$ cat src/rtl/cci_mpf_shim_c0_arbiter.sv
// Two-requester round-robin arbiter for the CCI c0 read channel. It tracks per-requester credits and routes responses back by tag MSB.
// Defining MPF_C0_ARB_STATS_EN adds the grant0_cnt/grant1_cnt statistics ports.
module cci_mpf_shim_c0_arbiter #(
  parameter int ADDR_WIDTH      = 42,
  parameter int MDATA_WIDTH     = 16,
  parameter int MAX_OUTSTANDING = 64
) (
  input  logic                   clk,
  input  logic                   reset,
  input  logic                   rq0_valid,
  input  logic [ADDR_WIDTH-1:0]  rq0_addr,
  input  logic [MDATA_WIDTH-2:0] rq0_mdata,
  output logic                   rq0_almfull,
  input  logic                   rq1_valid,
  input  logic [ADDR_WIDTH-1:0]  rq1_addr,
  input  logic [MDATA_WIDTH-2:0] rq1_mdata,
  output logic                   rq1_almfull,
  output logic                   fiu_valid,
  output logic [ADDR_WIDTH-1:0]  fiu_addr,
  output logic [MDATA_WIDTH-1:0] fiu_mdata,
  input  logic                   fiu_almfull,
  input  logic                   rsp_valid,
  input  logic [MDATA_WIDTH-1:0] rsp_mdata,
  output logic                   rsp0_valid,
  output logic [MDATA_WIDTH-2:0] rsp0_mdata,
  output logic                   rsp1_valid,
  output logic [MDATA_WIDTH-2:0] rsp1_mdata,
  output logic                   err_overflow
`ifdef MPF_C0_ARB_STATS_EN
  ,
  output logic [31:0]            grant0_cnt,
  output logic [31:0]            grant1_cnt
`endif
);

  localparam int CW = $clog2(MAX_OUTSTANDING) + 1;
  localparam logic [CW-1:0] MAX_CNT = CW'(MAX_OUTSTANDING);
  localparam int EW = ADDR_WIDTH + MDATA_WIDTH - 1;

  logic [EW-1:0] fifo [2][4];
  logic [1:0]    rd_ptr [2];
  logic [1:0]    wr_ptr [2];
  logic [2:0]    occ [2];
  logic [CW-1:0] outst [2];
  logic          prio;

  logic          req_valid [2];
  logic [EW-1:0] req_entry [2];
  logic [EW-1:0] head [2];
  logic          elig [2];
  logic          grant [2];
  logic          push [2];
  logic          dec [2];
  logic [2:0]    occ_next [2];
  logic [CW-1:0] outst_next [2];

  // prio names the requester that wins when both are eligible
  always_comb begin
    req_valid[0] = rq0_valid;
    req_valid[1] = rq1_valid;
    req_entry[0] = {rq0_addr, rq0_mdata};
    req_entry[1] = {rq1_addr, rq1_mdata};
    for (int r = 0; r < 2; r++) begin
      head[r] = fifo[r][rd_ptr[r]];
      elig[r] = (occ[r] != 3'd0) && (outst[r] < MAX_CNT);
      push[r] = req_valid[r] && (occ[r] != 3'd4);
      dec[r]  = rsp_valid && (rsp_mdata[MDATA_WIDTH-1] == (r == 1));
    end
    grant[0] = !fiu_almfull && elig[0] && (!elig[1] || !prio);
    grant[1] = !fiu_almfull && elig[1] && (!elig[0] || prio);
    for (int r = 0; r < 2; r++) begin
      occ_next[r] = occ[r] + {2'b00, push[r]} - {2'b00, grant[r]};
      if (grant[r] && !dec[r])
        outst_next[r] = outst[r] + 1'b1;
      else if (!grant[r] && dec[r] && (outst[r] != '0))
        outst_next[r] = outst[r] - 1'b1;
      else
        outst_next[r] = outst[r];
    end
  end

  always_ff @(posedge clk) begin
    if (!reset) begin
      for (int r = 0; r < 2; r++) begin
        if (push[r])
          fifo[r][wr_ptr[r]] <= req_entry[r];
      end
    end
  end

  always_ff @(posedge clk) begin
    if (reset) begin
      for (int r = 0; r < 2; r++) begin
        rd_ptr[r] <= '0;
        wr_ptr[r] <= '0;
        occ[r]    <= '0;
        outst[r]  <= '0;
      end
      prio         <= 1'b0;
      err_overflow <= 1'b0;
      fiu_valid    <= 1'b0;
      fiu_addr     <= '0;
      fiu_mdata    <= '0;
      rsp0_valid   <= 1'b0;
      rsp0_mdata   <= '0;
      rsp1_valid   <= 1'b0;
      rsp1_mdata   <= '0;
      rq0_almfull  <= 1'b0;
      rq1_almfull  <= 1'b0;
    end else begin
      for (int r = 0; r < 2; r++) begin
        if (push[r])
          wr_ptr[r] <= wr_ptr[r] + 2'd1;
        if (grant[r])
          rd_ptr[r] <= rd_ptr[r] + 2'd1;
        if (req_valid[r] && (occ[r] == 3'd4))
          err_overflow <= 1'b1;
        occ[r]   <= occ_next[r];
        outst[r] <= outst_next[r];
      end
      // After a grant, priority passes to the other requester
      if (grant[0] || grant[1])
        prio <= grant[0];
      fiu_valid <= grant[0] || grant[1];
      if (grant[1]) begin
        fiu_addr  <= head[1][EW-1 -: ADDR_WIDTH];
        fiu_mdata <= {1'b1, head[1][MDATA_WIDTH-2:0]};
      end else if (grant[0]) begin
        fiu_addr  <= head[0][EW-1 -: ADDR_WIDTH];
        fiu_mdata <= {1'b0, head[0][MDATA_WIDTH-2:0]};
      end
      rsp0_valid  <= rsp_valid && !rsp_mdata[MDATA_WIDTH-1];
      rsp1_valid  <= rsp_valid && rsp_mdata[MDATA_WIDTH-1];
      rsp0_mdata  <= rsp_mdata[MDATA_WIDTH-2:0];
      rsp1_mdata  <= rsp_mdata[MDATA_WIDTH-2:0];
      rq0_almfull <= (occ_next[0] >= 3'd2) || (outst_next[0] == MAX_CNT);
      rq1_almfull <= (occ_next[1] >= 3'd2) || (outst_next[1] == MAX_CNT);
    end
  end

`ifdef MPF_C0_ARB_STATS_EN
  always_ff @(posedge clk) begin
    if (reset) begin
      grant0_cnt <= '0;
      grant1_cnt <= '0;
    end else begin
      grant0_cnt <= grant0_cnt + 32'(grant[0]);
      grant1_cnt <= grant1_cnt + 32'(grant[1]);
    end
  end
`endif

endmodule

$ cat config.mk
export PLATFORM = ihp-sg13g2
export DESIGN_NAME = cci_mpf_shim_c0_arbiter
export DESIGN_NICKNAME = d
export VERILOG_FILES = /design/src/rtl/cci_mpf_shim_c0_arbiter.sv
export SDC_FILE = /design/constraint.sdc
export NUM_CORES = 1
export LEC_CHECK = 0
export BUFFER_PORTS_ARGS = -buffer_cell sg13g2_buf_2
export CAP_MARGIN = 20
export CORE_ASPECT_RATIO = 2
export CORE_UTILIZATION = 47
export DETAILED_ROUTE_END_ITERATION = 7
export PLACE_DENSITY = 0.74
export SLEW_MARGIN = 40
export SYNTH_ARGS = -nofsm -noshare
export SYNTH_HDL_FRONTEND = slang
export SYNTH_SLANG_ARGS = --single-unit
$ cat constraint.sdc
create_clock -name clk -period 1.51 [get_ports clk]
set_clock_uncertainty 0.1 [all_clocks]
set_input_delay 0.151 -clock clk [delete_from_list [all_inputs] [get_ports clk]]
set_output_delay 0.151 -clock clk [all_outputs]
set_load 0.03 [all_outputs]
# Word level (Yosys, flattened, before mapping)

Memories as Yosys holds them, arrays and structs flattened.
Cells that the tools add are included.

Register bits after elaboration: 80
RAM bits: 484
Input bits: 136
Logic and storage cells: 142
Memories kept: 5

Memory list:

| name   | words | bits a word | read ports | clocked after memory_dff | write ports | RTL line | text |
|---|---|---|---|---|---|---|---|
| fifo   | 2     | 228         | 2          | 0                        | 2           | 40       | `logic [EW-1:0] fifo [2][4];` |
| outst  | 2     | 7           | 2          | 0                        | 2           | 44       | `logic [CW-1:0] outst [2];` |
| occ    | 2     | 3           | 2          | 0                        | 2           | 43       | `logic [2:0] occ [2];` |
| rd_ptr | 2     | 2           | 2          | 0                        | 2           | 41       | `logic [1:0] rd_ptr [2];` |
| wr_ptr | 2     | 2           | 2          | 0                        | 2           | 42       | `logic [1:0] wr_ptr [2];` |

$add $sub $neg: 12
Magnitude comparators: 10
Eq/ne operators: 6
Mux-type cells: 45
Bitwise operators: 13
Reductions and logical operators: 41

Operators with widths:

| operator              | count |
|---|---|
| $mux W228             | 2 |
| $mux W57              | 6 |
| $bmux W57 S2          | 2 |
| $demux W57 S2         | 2 |
| $mux W42              | 2 |
| $mux W7               | 6 |
| $mux W16              | 2 |
| $logic_and A1 B1 Y1   | 21 |
| $mux W1               | 17 |
| $add A7 B1 Y7 const B | 2 |
| $eq A7 B7 Y1 const B  | 2 |
| $lt A7 B7 Y1 const B  | 2 |
| $reduce_bool A7 Y1    | 2 |
| $sub A7 B1 Y7 const B | 2 |
| $ge A3 B3 Y1 const B  | 4 |
| $not A2 Y3            | 4 |
| $logic_not A1 Y1      | 9 |
| $add A2 B1 Y2 const B | 4 |
| $mux W2               | 4 |
| $or A1 B1 Y1          | 8 |
| $add A3 B1 Y3         | 2 |
| $eq A3 B3 Y1 const B  | 2 |
| $ge A3 B2 Y1 const B  | 2 |
| $lt A3 B1 Y1 const B  | 2 |
| 7 further kinds       | 16 |

# Depth between registers and ports, before layout

Gate-level depths: netlist (run 1).

Depth after elaboration: 12
Depth in mapped cells: 12
Mapped depth without buffers: 6

# Worst setup path after synthesis (run 1)

OpenSTA, ideal clock, no wires.

Kind: reg-to-reg
Start: mem occ[0][0]
End: reg rq1_almfull
Setup time: 0.117 ns
Arrival time: 1.172 ns
Data required time: 1.293 ns
Slack: 0.121 ns
Cell stages (with the launch flop): 10
Buffers on the path: 3
Cell sequence: dfrbpq_1 > buf_4 > or3_1 > a221oi_1 > buf_2 > buf_8 > and3_2 > o21ai_1 > a221oi_1 > a21o_1

RTL lines:

| what                   | RTL line | text |
|---|---|---|
| start: declaration     | 43       |  |
| end signal: assignment | 137      | `rq1_almfull <= (occ_next[1] >= 3'd2) \|\| (outst_next[1] == MAX_CNT);` |
| end: declaration       | 17       | `output logic rq1_almfull,` |

# Worst setup path after layout (run 1)

Start: in rsp_valid
End: reg rq1_almfull

Cells in the longest elaborated chain, start to end: 7
Elaborated cells between the ends (all ways): 9
Those cells by class: eq/ne (1); mux (2); reduce/logical (6)

RTL lines:

| what                              | RTL line | text |
|---|---|---|
| start: declaration                | 22       | `input logic rsp_valid,` |
| $logic_and A1 B1 Y1 *             | 67       | `dec[r] = rsp_valid && (rsp_mdata[MDATA_WIDTH-1] == (r == 1));` |
| $logic_and A1 B1 Y1 (2 in series) | 75       | `else if (!grant[r] && dec[r] && (outst[r] != '0))` |
| $mux W7                           | 75       |  |
| $mux W7 *                         | 73       | `if (grant[r] && !dec[r])` |
| $eq A7 B7 Y1 *                    | 137      |  |
| $logic_or A1 B1 Y1 *              | 137      |  |

Every way passes the cells marked *; elsewhere a longest branch is shown, timed or not.
A chain may end at the register's enable or synchronous reset.

==> metrics.cfg, run 1 <==
[timing]
rsz0062_at_grt = true
slew_headroom = 0.893
setup_viol = 3
final-hold-violation-count = 0
setup_tns_ns = -0.108
drv_fanout = 1
min_period_ns = 1.56
worstMarginPinSlew_ns = 0.269
fin_ws_ns = -0.0457
post-route-period-util = 1.03
drv_slew = 0
whs_ns = 0.0912
max_freq_mhz = 643

[logic_synthesis]
synth_compound_area_frac = 0.0112
synth_top_cell_by_area = dfrbpq_1
synthCells = 1781
yosys.area_share.simple = 0.0589
synthMuxAreaShare = 0.292
synth.distinct_cells = 36
syn_area_per_cell_um2 = 26.4
synth_comb_area_leader = multiplexers
ys_seq_elements = 564
synthTopCellsByArea = dfrbpq_1 (59%), mux2_1 (20%), mux4_1 (9.3%)
synthTopCellsByCount = dfrbpq_1 (564), mux2_1 (515), nor2_1 (156)
synth.most_common_cell = dfrbpq_1
synth_area_um2 = 46900
yosys_warnings = 1
synth-xor-area-share = 0.00680
ys_seq_area_frac = 0.589
synth-main-ff-cell = dfrbpq_1
synth_top_area_share = 0.589

[route]
dr.pass1.iters = 5
vias = 16700
vias_per_cell = 5.77
routed_wl_um = 94100
wire_per_inst_um = 32.5
drtIter0Drc = 758
drc = 0
ant_nets = 0

[pwr]
p_sw_mw = 12.9
power.total_mw = 59.8
leakagePower_nw = 2860
internal_power_mw = 46.9
combinationalPowerShare = 0.250
p_seq_frac = 0.518
peakVddDrop_v = 0.0324
p_clk_frac = 0.232
powerDensity_nw_per_um2 = 975
swShare = 0.215

[clock_tree]
cts_tree = built
cts.sinks = 564
root_buffer = buf_16
clkTransAtPathRegs_ns = 0.03
clk_latency_ns = 0.33
cts_buffer_depth = 3
h-tree-depth = 4
cts_buffers = 88

[cells_and_area]
drive_gt1_frac = 0.184
areaGrowthSynthToFinish_pct = 30.6
nets = 3025
design_area_um2 = 61300
antennaDiodeCount = 0
n_fill_cell = 4469

[global_route]
grtUsageTotal = 0.0985
first_global_vias = 18000
grt_max_degree = 17
grt_pass1_wl_um = 141000
overflow = 0
grt_antenna_before_repair = 0

[setup_path]
critPathLaunchType = input pin
path_max_fanout = 8
end_kind = register
arrival_ns = 1.66
crit_type = in2reg
worstPathRequired_ns = 1.62

[run]
maxCapViolCount = 0

[die]
core_um2 = 98500
die_area_um2 = 125000
rows = 117
die_h_um = 482
chipWidth_um = 258
tap_cells = 0
start_util = 0.476
ios = 230

[worst_hold_path]
worstHoldPathType = in2reg

[place]
io_buffers = 229
pre_cts_ws_ns = -0.161
dp_hpwl_um = 71600
routabilityCongestion = 0.500
placed_area_um2 = 53900

[run_status]
status = finished with violations
failed_checks = max-fanout violations, negative setup slack

==> state kept, by name, indices dropped and copies added, names as in the netlist, 4 cells and up <==
| name | flops |
|---|---|
| fiu_mdata | 16 |
| wr_ptr | 4 |
| outst | 14 |
| rsp1_mdata | 15 |
| occ | 6 |
| fifo | 456 |
| fiu_addr | 42 |
| rd_ptr | 4 |
==> layer usage <==
layer   global-route usage  wire length (µm)
Metal5                   0                 0
Metal4            0.000815              2010
Metal3               0.132             35000
Metal2               0.274             57100
==> power by group through the flow <==
stage / clock [mW] / sequential [mW] / combinational, mW
CTS: 14.0 / 31.0 / 14.3
detailed placement: 0 / 31.1 / 13.9
finish: 13.9 / 31.0 / 14.9
floorplan: 0 / 30.5 / 10.1
global placement: 0 / 30.8 / 13.7
global route: 14.5 / 31.4 / 16.0
==> path summary, 6_finish.rpt <==
kind                                       startpoint                      to  slack (ns)  cells after the start
worst max-delay path                        rsp_valid  rq1_almfull$_SDFF_PP0_       -0.05                      8
worst min-delay path                    rsp_mdata[15]   rsp0_valid$_SDFF_PP0_        0.09                      4
worst max register to register   occ[0][0]$_SDFF_PP0_  outst[0][8]$_SDFF_PP0_       -0.04                      9
worst min register to register  fifo[0][73]$_DFFE_PP_   fifo[0][73]$_DFFE_PP_        0.21                      1
==> placed cells by master (no fill, tap or decap), types with 5 or more instances in the layout <==
cell type	count
a21oi_1	18
a221oi_1	9
and2_1	8
buf_1	120
buf_16	104
buf_2	290
buf_4	28
buf_8	48
dfrbpq_1	558
dfrbpq_2	6
dlygate4sd3_1	133
inv_1	17
mux2_1	515
mux4_1	114
nand2_1	20
nand3_1	8
nand3b_1	7
nor2_1	127
nor2_2	31
nor2b_1	18
nor3_1	60
nor3_2	9
o21ai_1	17
or3_1	5
tiehi	564
xnor2_1	16
xor2_1	6
==> critical path: stages <==
cell and delay (ns):
dlygate4sd3_1 0.36, buf_2 0.09, and2_1 0.16, nor2_1 0.25
and3_2 0.21, o21ai_1 0.09, a221oi_1 0.20, a21o_1 0.15
==> kinds of logic (layout without fill, tap and decap cells) <==
family,count (synthesis),after routing
buf+inv,189,742
mux,629,629
other cells,1,564
simple gates,325,325
xor+xnor,22,22
flops,564,564
compound gates,51,51
==> final cells by class <==
type	count	area [µm²]	area share
repair buffers	626	7530	0.123
flip-flops and latches	564	27600	0.451
multi-input cells	1027	17500	0.286
inverters	18	99.8	0.00163
clock inverters	1	10.9	0.000178
clock buffers	97	4400	0.0718
tie cells	564	4090	0.0668
==> through the flow <==
stage	util	std cells
2_1_floorplan	-	2344
3_3_place_gp	0.548	2636
3_5_place_dp	0.548	2636
4_1_cts	0.616	2876
5_1_grt	0.622	2897
6_report	0.622	2897
==> what timing repair did <==
item | in CTS | in global routing
endpoints found under the setup margin | 154 | 228
resized for setup | 14 | 75
pin swaps | 8 | 14
cloned | 0 | 0
hold buffers | 133 | 0
endpoints found under the hold margin | 481 | 0
setup buffers | 9 | 21
(Power assumes the default switching activity.)
==> run 2: changes to the inputs <==
Settings changed: PLACE_DENSITY 0.74 to 0.78.
==> run 2 against run 1 <==
  * The run still ends with max-fanout violations, negative setup slack unresolved
  * Maximum frequency shrank 3.6%
  * Hold slack lost 0.020 ns
  * First-iteration DRC count grew 7.7%
  * Critical path depth grew 1
  * Register-to-register slack lost 0.06 ns
  * Sequential power is essentially flat
  * Global-route usage shrank 0.21 points
  * Cell count shrank 0.24%
  * Clock power is essentially flat
  * Power shrank 0.25%
  * Via count shrank 0.44%
  * Critical endpoint unchanged
  * Largest cell class unchanged
==> metrics.cfg, run 2 (same netlist as run 1, synthesis figures left out) <==
[clock_tree]
root_buffer = buf_16
h-tree-depth = 4
clkTransAtPathRegs_ns = 0.02
cts_tree = built
cts_buffers = 88
cts.sinks = 564
clk_latency_ns = 0.33
cts_buffer_depth = 3

[timing]
setup_viol = 9
drv_slew = 0
fin_ws_ns = -0.104
setup_tns_ns = -0.350
worstMarginPinSlew_ns = 0.315
drv_fanout = 1
rsz0062_at_grt = true
min_period_ns = 1.61
slew_headroom = 0.874
max_freq_mhz = 620
post-route-period-util = 1.07
whs_ns = 0.0710
final-hold-violation-count = 0

[setup_path]
rr_startpoint = occ[0][0]$_SDFF_PP0_
slowest_delay_ns = 0.19
crit_family = compound AO/OA/AOI/OAI gates
arrival_ns = 1.72
critPathLaunchType = register
crit_type = reg2reg
path_buf_inv = 3
timing.critical_path.from = occ[0][0]$_SDFF_PP0_
crit_path_cell_trace = or3_1 > a221oi_1 > buf_2 > buf_1 > buf_2 > xnor2_1 > nand2_1 > a221oi_1 > a21o_1
path_max_fanout = 7
cpMaxStageDelayCell = a221oi_1
end_kind = register
worstPathRequired_ns = 1.61

[cells_and_area]
design_area_um2 = 61600
nets = 3018
final_common_cell = tiehi
areaGrowthSynthToFinish_pct = 31.3
drive_gt1_frac = 0.183
antennaDiodeCount = 0
final_cells = 2890
layout_common_cells = tiehi (564), dfrbpq_1 (559), mux2_1 (515), buf_2 (281), nor2_1 (134)
largest_reg_flops = 456

[place]
routabilityCongestion = 0.508
io_buffers = 229
dp_cells = 2626
placed_area_um2 = 53900
dp_hpwl_um = 70300

[die]
ios = 230
rows = 117
tap_cells = 0
start_util = 0.476
die_area_um2 = 125000
chipWidth_um = 258
core_um2 = 98500
die_h_um = 482

[global_route]
grtUsageTotal = 0.0964
first_global_vias = 18100
grt_max_degree = 17
grt_pass1_wl_um = 139000
overflow = 0
grt_antenna_before_repair = 0

[route]
wire_per_inst_um = 32.0
drc = 0
ant_nets = 0
dr.pass1.iters = 5
routed_wl_um = 92600
vias = 16600
vias_per_cell = 5.75
drtIter0Drc = 816

[pwr]
leakagePower_nw = 2850
power.total_mw = 59.6
powerDensity_nw_per_um2 = 968
peakVddDrop_v = 0.0180

[run]
maxCapViolCount = 0

[worst_hold_path]
worstHoldStart = rq0_valid
worstHoldPathType = in2reg

[run_status]
status = finished with violations
failed_checks = max-fanout violations, negative setup slack

## run 2: cell types whose count changed in the layout (fill, tap and decap cells not counted), sizes merged
| cell | before | now |
|---|---|---|
| buf | 590 | 584 |
| dlygate4sd3 | 133 | 132 |
## run 2: per-layer routing
| layer | up-vias | global-route usage | wire, µm |
|---|---|---|---|
| Metal3 | 206 | 0.129 | 34200 |
| Metal2 | 7805 | 0.267 | 56800 |
| Metal1 | 8618 | - | - |
| Metal4 | 0 | 0.00228 | 1600 |
| Metal5 | - | 0 | 0 |
## run 2: through the flow
step | utilization | setup slack [ns]
2_1_floorplan | - | 0.121
3_3_place_gp | 0.547 | -0.160
3_5_place_dp | 0.547 | -0.181
4_1_cts | 0.616 | -0.0405
5_1_grt | 0.625 | -0.152
6_report | 0.625 | -0.104
## run 2: report_power, final
part	internal, mW	total [mW]	switching [mW]
Combinational	9.06	14.8	5.73
Sequential	28.7	31.0	2.28
Clock	9.32	13.9	4.52
## run 2: repair_timing
| action | in CTS | in global routing |
|---|---|---|
| setup buffers | 11 | 26 |
| endpoints found under the hold margin | 473 | 0 |
| hold buffers | 132 | 0 |
| setup endpoints to repair | 230 | 212 |
| pin swaps | 11 | 20 |
| gates resized for setup | 24 | 106 |
## run 2: worst paths after layout
check	endpoint	slack, ns	cells past startpoint
setup / recovery	rq1_almfull$_SDFF_PP0_	-0.10	9
hold / removal	err_overflow$_SDFFE_PP0P_	0.07	4
setup reg to reg	rq1_almfull$_SDFF_PP0_	-0.10	9
hold reg to reg	fiu_mdata[15]$_SDFFE_PP0P_	0.21	2
## run 2: worst reg2reg max path, stage by stage (launching register included)
cell and delay, ns:
dfrbpq_2 0.18, or3_1 0.17, a221oi_1 0.19, buf_2 0.17, buf_1 0.10, buf_2 0.08, xnor2_1 0.09, nand2_1 0.09
a221oi_1 0.17, a21o_1 0.14
## run 2: layout make-up
cell class / instances / area, µm²
Timing Repair Buffer: 619 / 7890
Clock buffer: 97 / 4400
Clock inverter: 1 / 10.9
Sequential cell: 564 / 27600
Fill cell: 4417 / 36900
Inverter: 18 / 99.8
Tie cell: 564 / 4090
Multi-Input combinational cell: 1027 / 17500
==> run 3: changes to the inputs <==
Settings changed: GPL_ROUTABILITY_DRIVEN set to 1, MAX_ROUTING_LAYER set to Metal4.
==> run 3 against run 2 <==
  * The flow still finishes with violations (max-fanout violations, negative setup slack)
  * First-iteration DRC count down 4.9%
  * Count of clock-buffer cells in the layout is the same
  * Largest power group unchanged
  * Routed wire length barely moved
  * Worst setup slack got worse by 0.017 ns
  * Flip-flop and latch count unchanged
  * Highest routed layer unchanged
==> metrics.cfg, run 3 (same netlist as run 1, synthesis figures left out) <==
[global_route]
overflow = 0
grt_antenna_before_repair = 0
grt_pass1_wl_um = 140000
first_global_vias = 18200
grt_max_degree = 17
grtUsageTotal = 0.133

[setup_path]
worstPathRequired_ns = 1.62
path_max_fanout = 7
end_kind = register
crit_type = reg2reg
arrival_ns = 1.74
critPathLaunchType = register

[place]
routabilityCongestion = 0.632
dp_hpwl_um = 70300
placed_area_um2 = 53900
io_buffers = 229

[pwr]
powerDensity_nw_per_um2 = 968
peakVddDrop_v = 0.0180
leakagePower_nw = 2850

[cells_and_area]
areaGrowthSynthToFinish_pct = 31.3
seqCellArea_um2 = 27600
n_fill_cell = 4418
largest_reg_flops = 456
multi_input_area_um2 = 17500
antennaDiodeCount = 0
drive_gt1_frac = 0.184
nets = 3017
final_common_cell = tiehi
finalCoreUtilization = 0.625
design_area_um2 = 61600
layout_common_cells = tiehi (564), dfrbpq_1 (559), mux2_1 (515), buf_2 (281), dlygate4sd3_1 (132)

[clock_tree]
h-tree-depth = 4
root_buffer = buf_16
cts.sinks = 564
cts_tree = built
clk_latency_ns = 0.33
cts_buffers = 88
clkTransAtPathRegs_ns = 0.02
cts_buffer_depth = 3

[route]
metal3WireLength_um = 34200
dr_wl_metal4_um = 1610
drtIter0Drc = 776
ant_nets = 0
drc = 0
wire_per_inst_um = 32.1
drt-metal2-wl_um = 56800
dr.pass1.iters = 5
vias_per_cell = 5.78
routed_wl_um = 92600
vias = 16700

[timing]
final-hold-violation-count = 0
fin_ws_ns = -0.120
rsz0062_at_grt = true
slew_headroom = 0.877
worstMarginPinSlew_ns = 0.308
min_period_ns = 1.63
post-route-period-util = 1.08
drv_fanout = 1
drv_slew = 0
setup_viol = 8
max_freq_mhz = 613
setup_tns_ns = -0.325

[die]
start_util = 0.476
tap_cells = 0
rows = 117
die_h_um = 482
core_um2 = 98500
chipWidth_um = 258
ios = 230
die_area_um2 = 125000

[run_status]
failed_checks = max-fanout violations, negative setup slack
status = finished with violations

[run]
maxCapViolCount = 0

[worst_hold_path]
worstHoldPathType = in2reg

## run 3: routing by layer
layer | part of all wire | vias to the layer above | GRT usage
Metal5 | 0 | - | -
Metal4 | 0.017 | 0 | 0.00238
Metal3 | 0.37 | 220 | 0.129
Metal2 | 0.61 | 7855 | 0.267
Metal1 | - | 8616 | -
## run 3: cell type report
class,count,area share
repair buffers,618,0.128
flip-flops and latches,564,0.449
clock inverters,1,0.000177
clock buffers,97,0.0714
inverters,18,0.00162
tie cells,564,0.0664
multi-input cells,1027,0.284
## run 3: metrics by stage
step,setup WS [ns],hold WS (ns),power [mW],cells
2_1_floorplan,0.121,0.141,40.6,2344
3_3_place_gp,-0.160,0.202,43.9,2626
5_1_grt,-0.149,0.0167,61.8,2889
3_5_place_dp,-0.181,0.205,44.5,2626
6_report,-0.120,0.0696,59.7,2889
4_1_cts,-0.0405,0.0104,58.9,2866
## run 3: power by group
part	total [mW]	switching, mW	internal [mW]
sequential	31.0	2.28	28.7
clock	13.9	4.54	9.32
combinational	14.8	5.74	9.06
total	59.7	12.6	47.1
## run 3: final timing paths
check | startpoint | endpoint | slack [ns] | cells after the start
max | occ[0][0]$_SDFF_PP0_ | rq1_almfull$_SDFF_PP0_ | -0.12 | 8
max reg2reg | occ[0][0]$_SDFF_PP0_ | rq1_almfull$_SDFF_PP0_ | -0.12 | 8
min reg2reg | fiu_mdata[15]$_SDFFE_PP0P_ | fiu_mdata[15]$_SDFFE_PP0P_ | 0.20 | 2
min | rq0_valid | err_overflow$_SDFFE_PP0P_ | 0.07 | 4
## run 3: what timing repair did
item                                    CTS  global route
hold endpoints to repair                473             0
resized for setup                        24           110
endpoints found under the setup margin  230           211
pin swaps                                11            20
setup buffers                            11            25
hold buffers                            132             0
## run 3: worst max-delay path, stage by stage (launching register included)
cell      delay (ns)
dfrbpq_2        0.18
or3_1           0.17
a221oi_1        0.19
buf_2           0.17
buf_8           0.10
a21oi_1         0.04
a221oi_1        0.22
a221oi_1        0.18
a21o_1          0.15
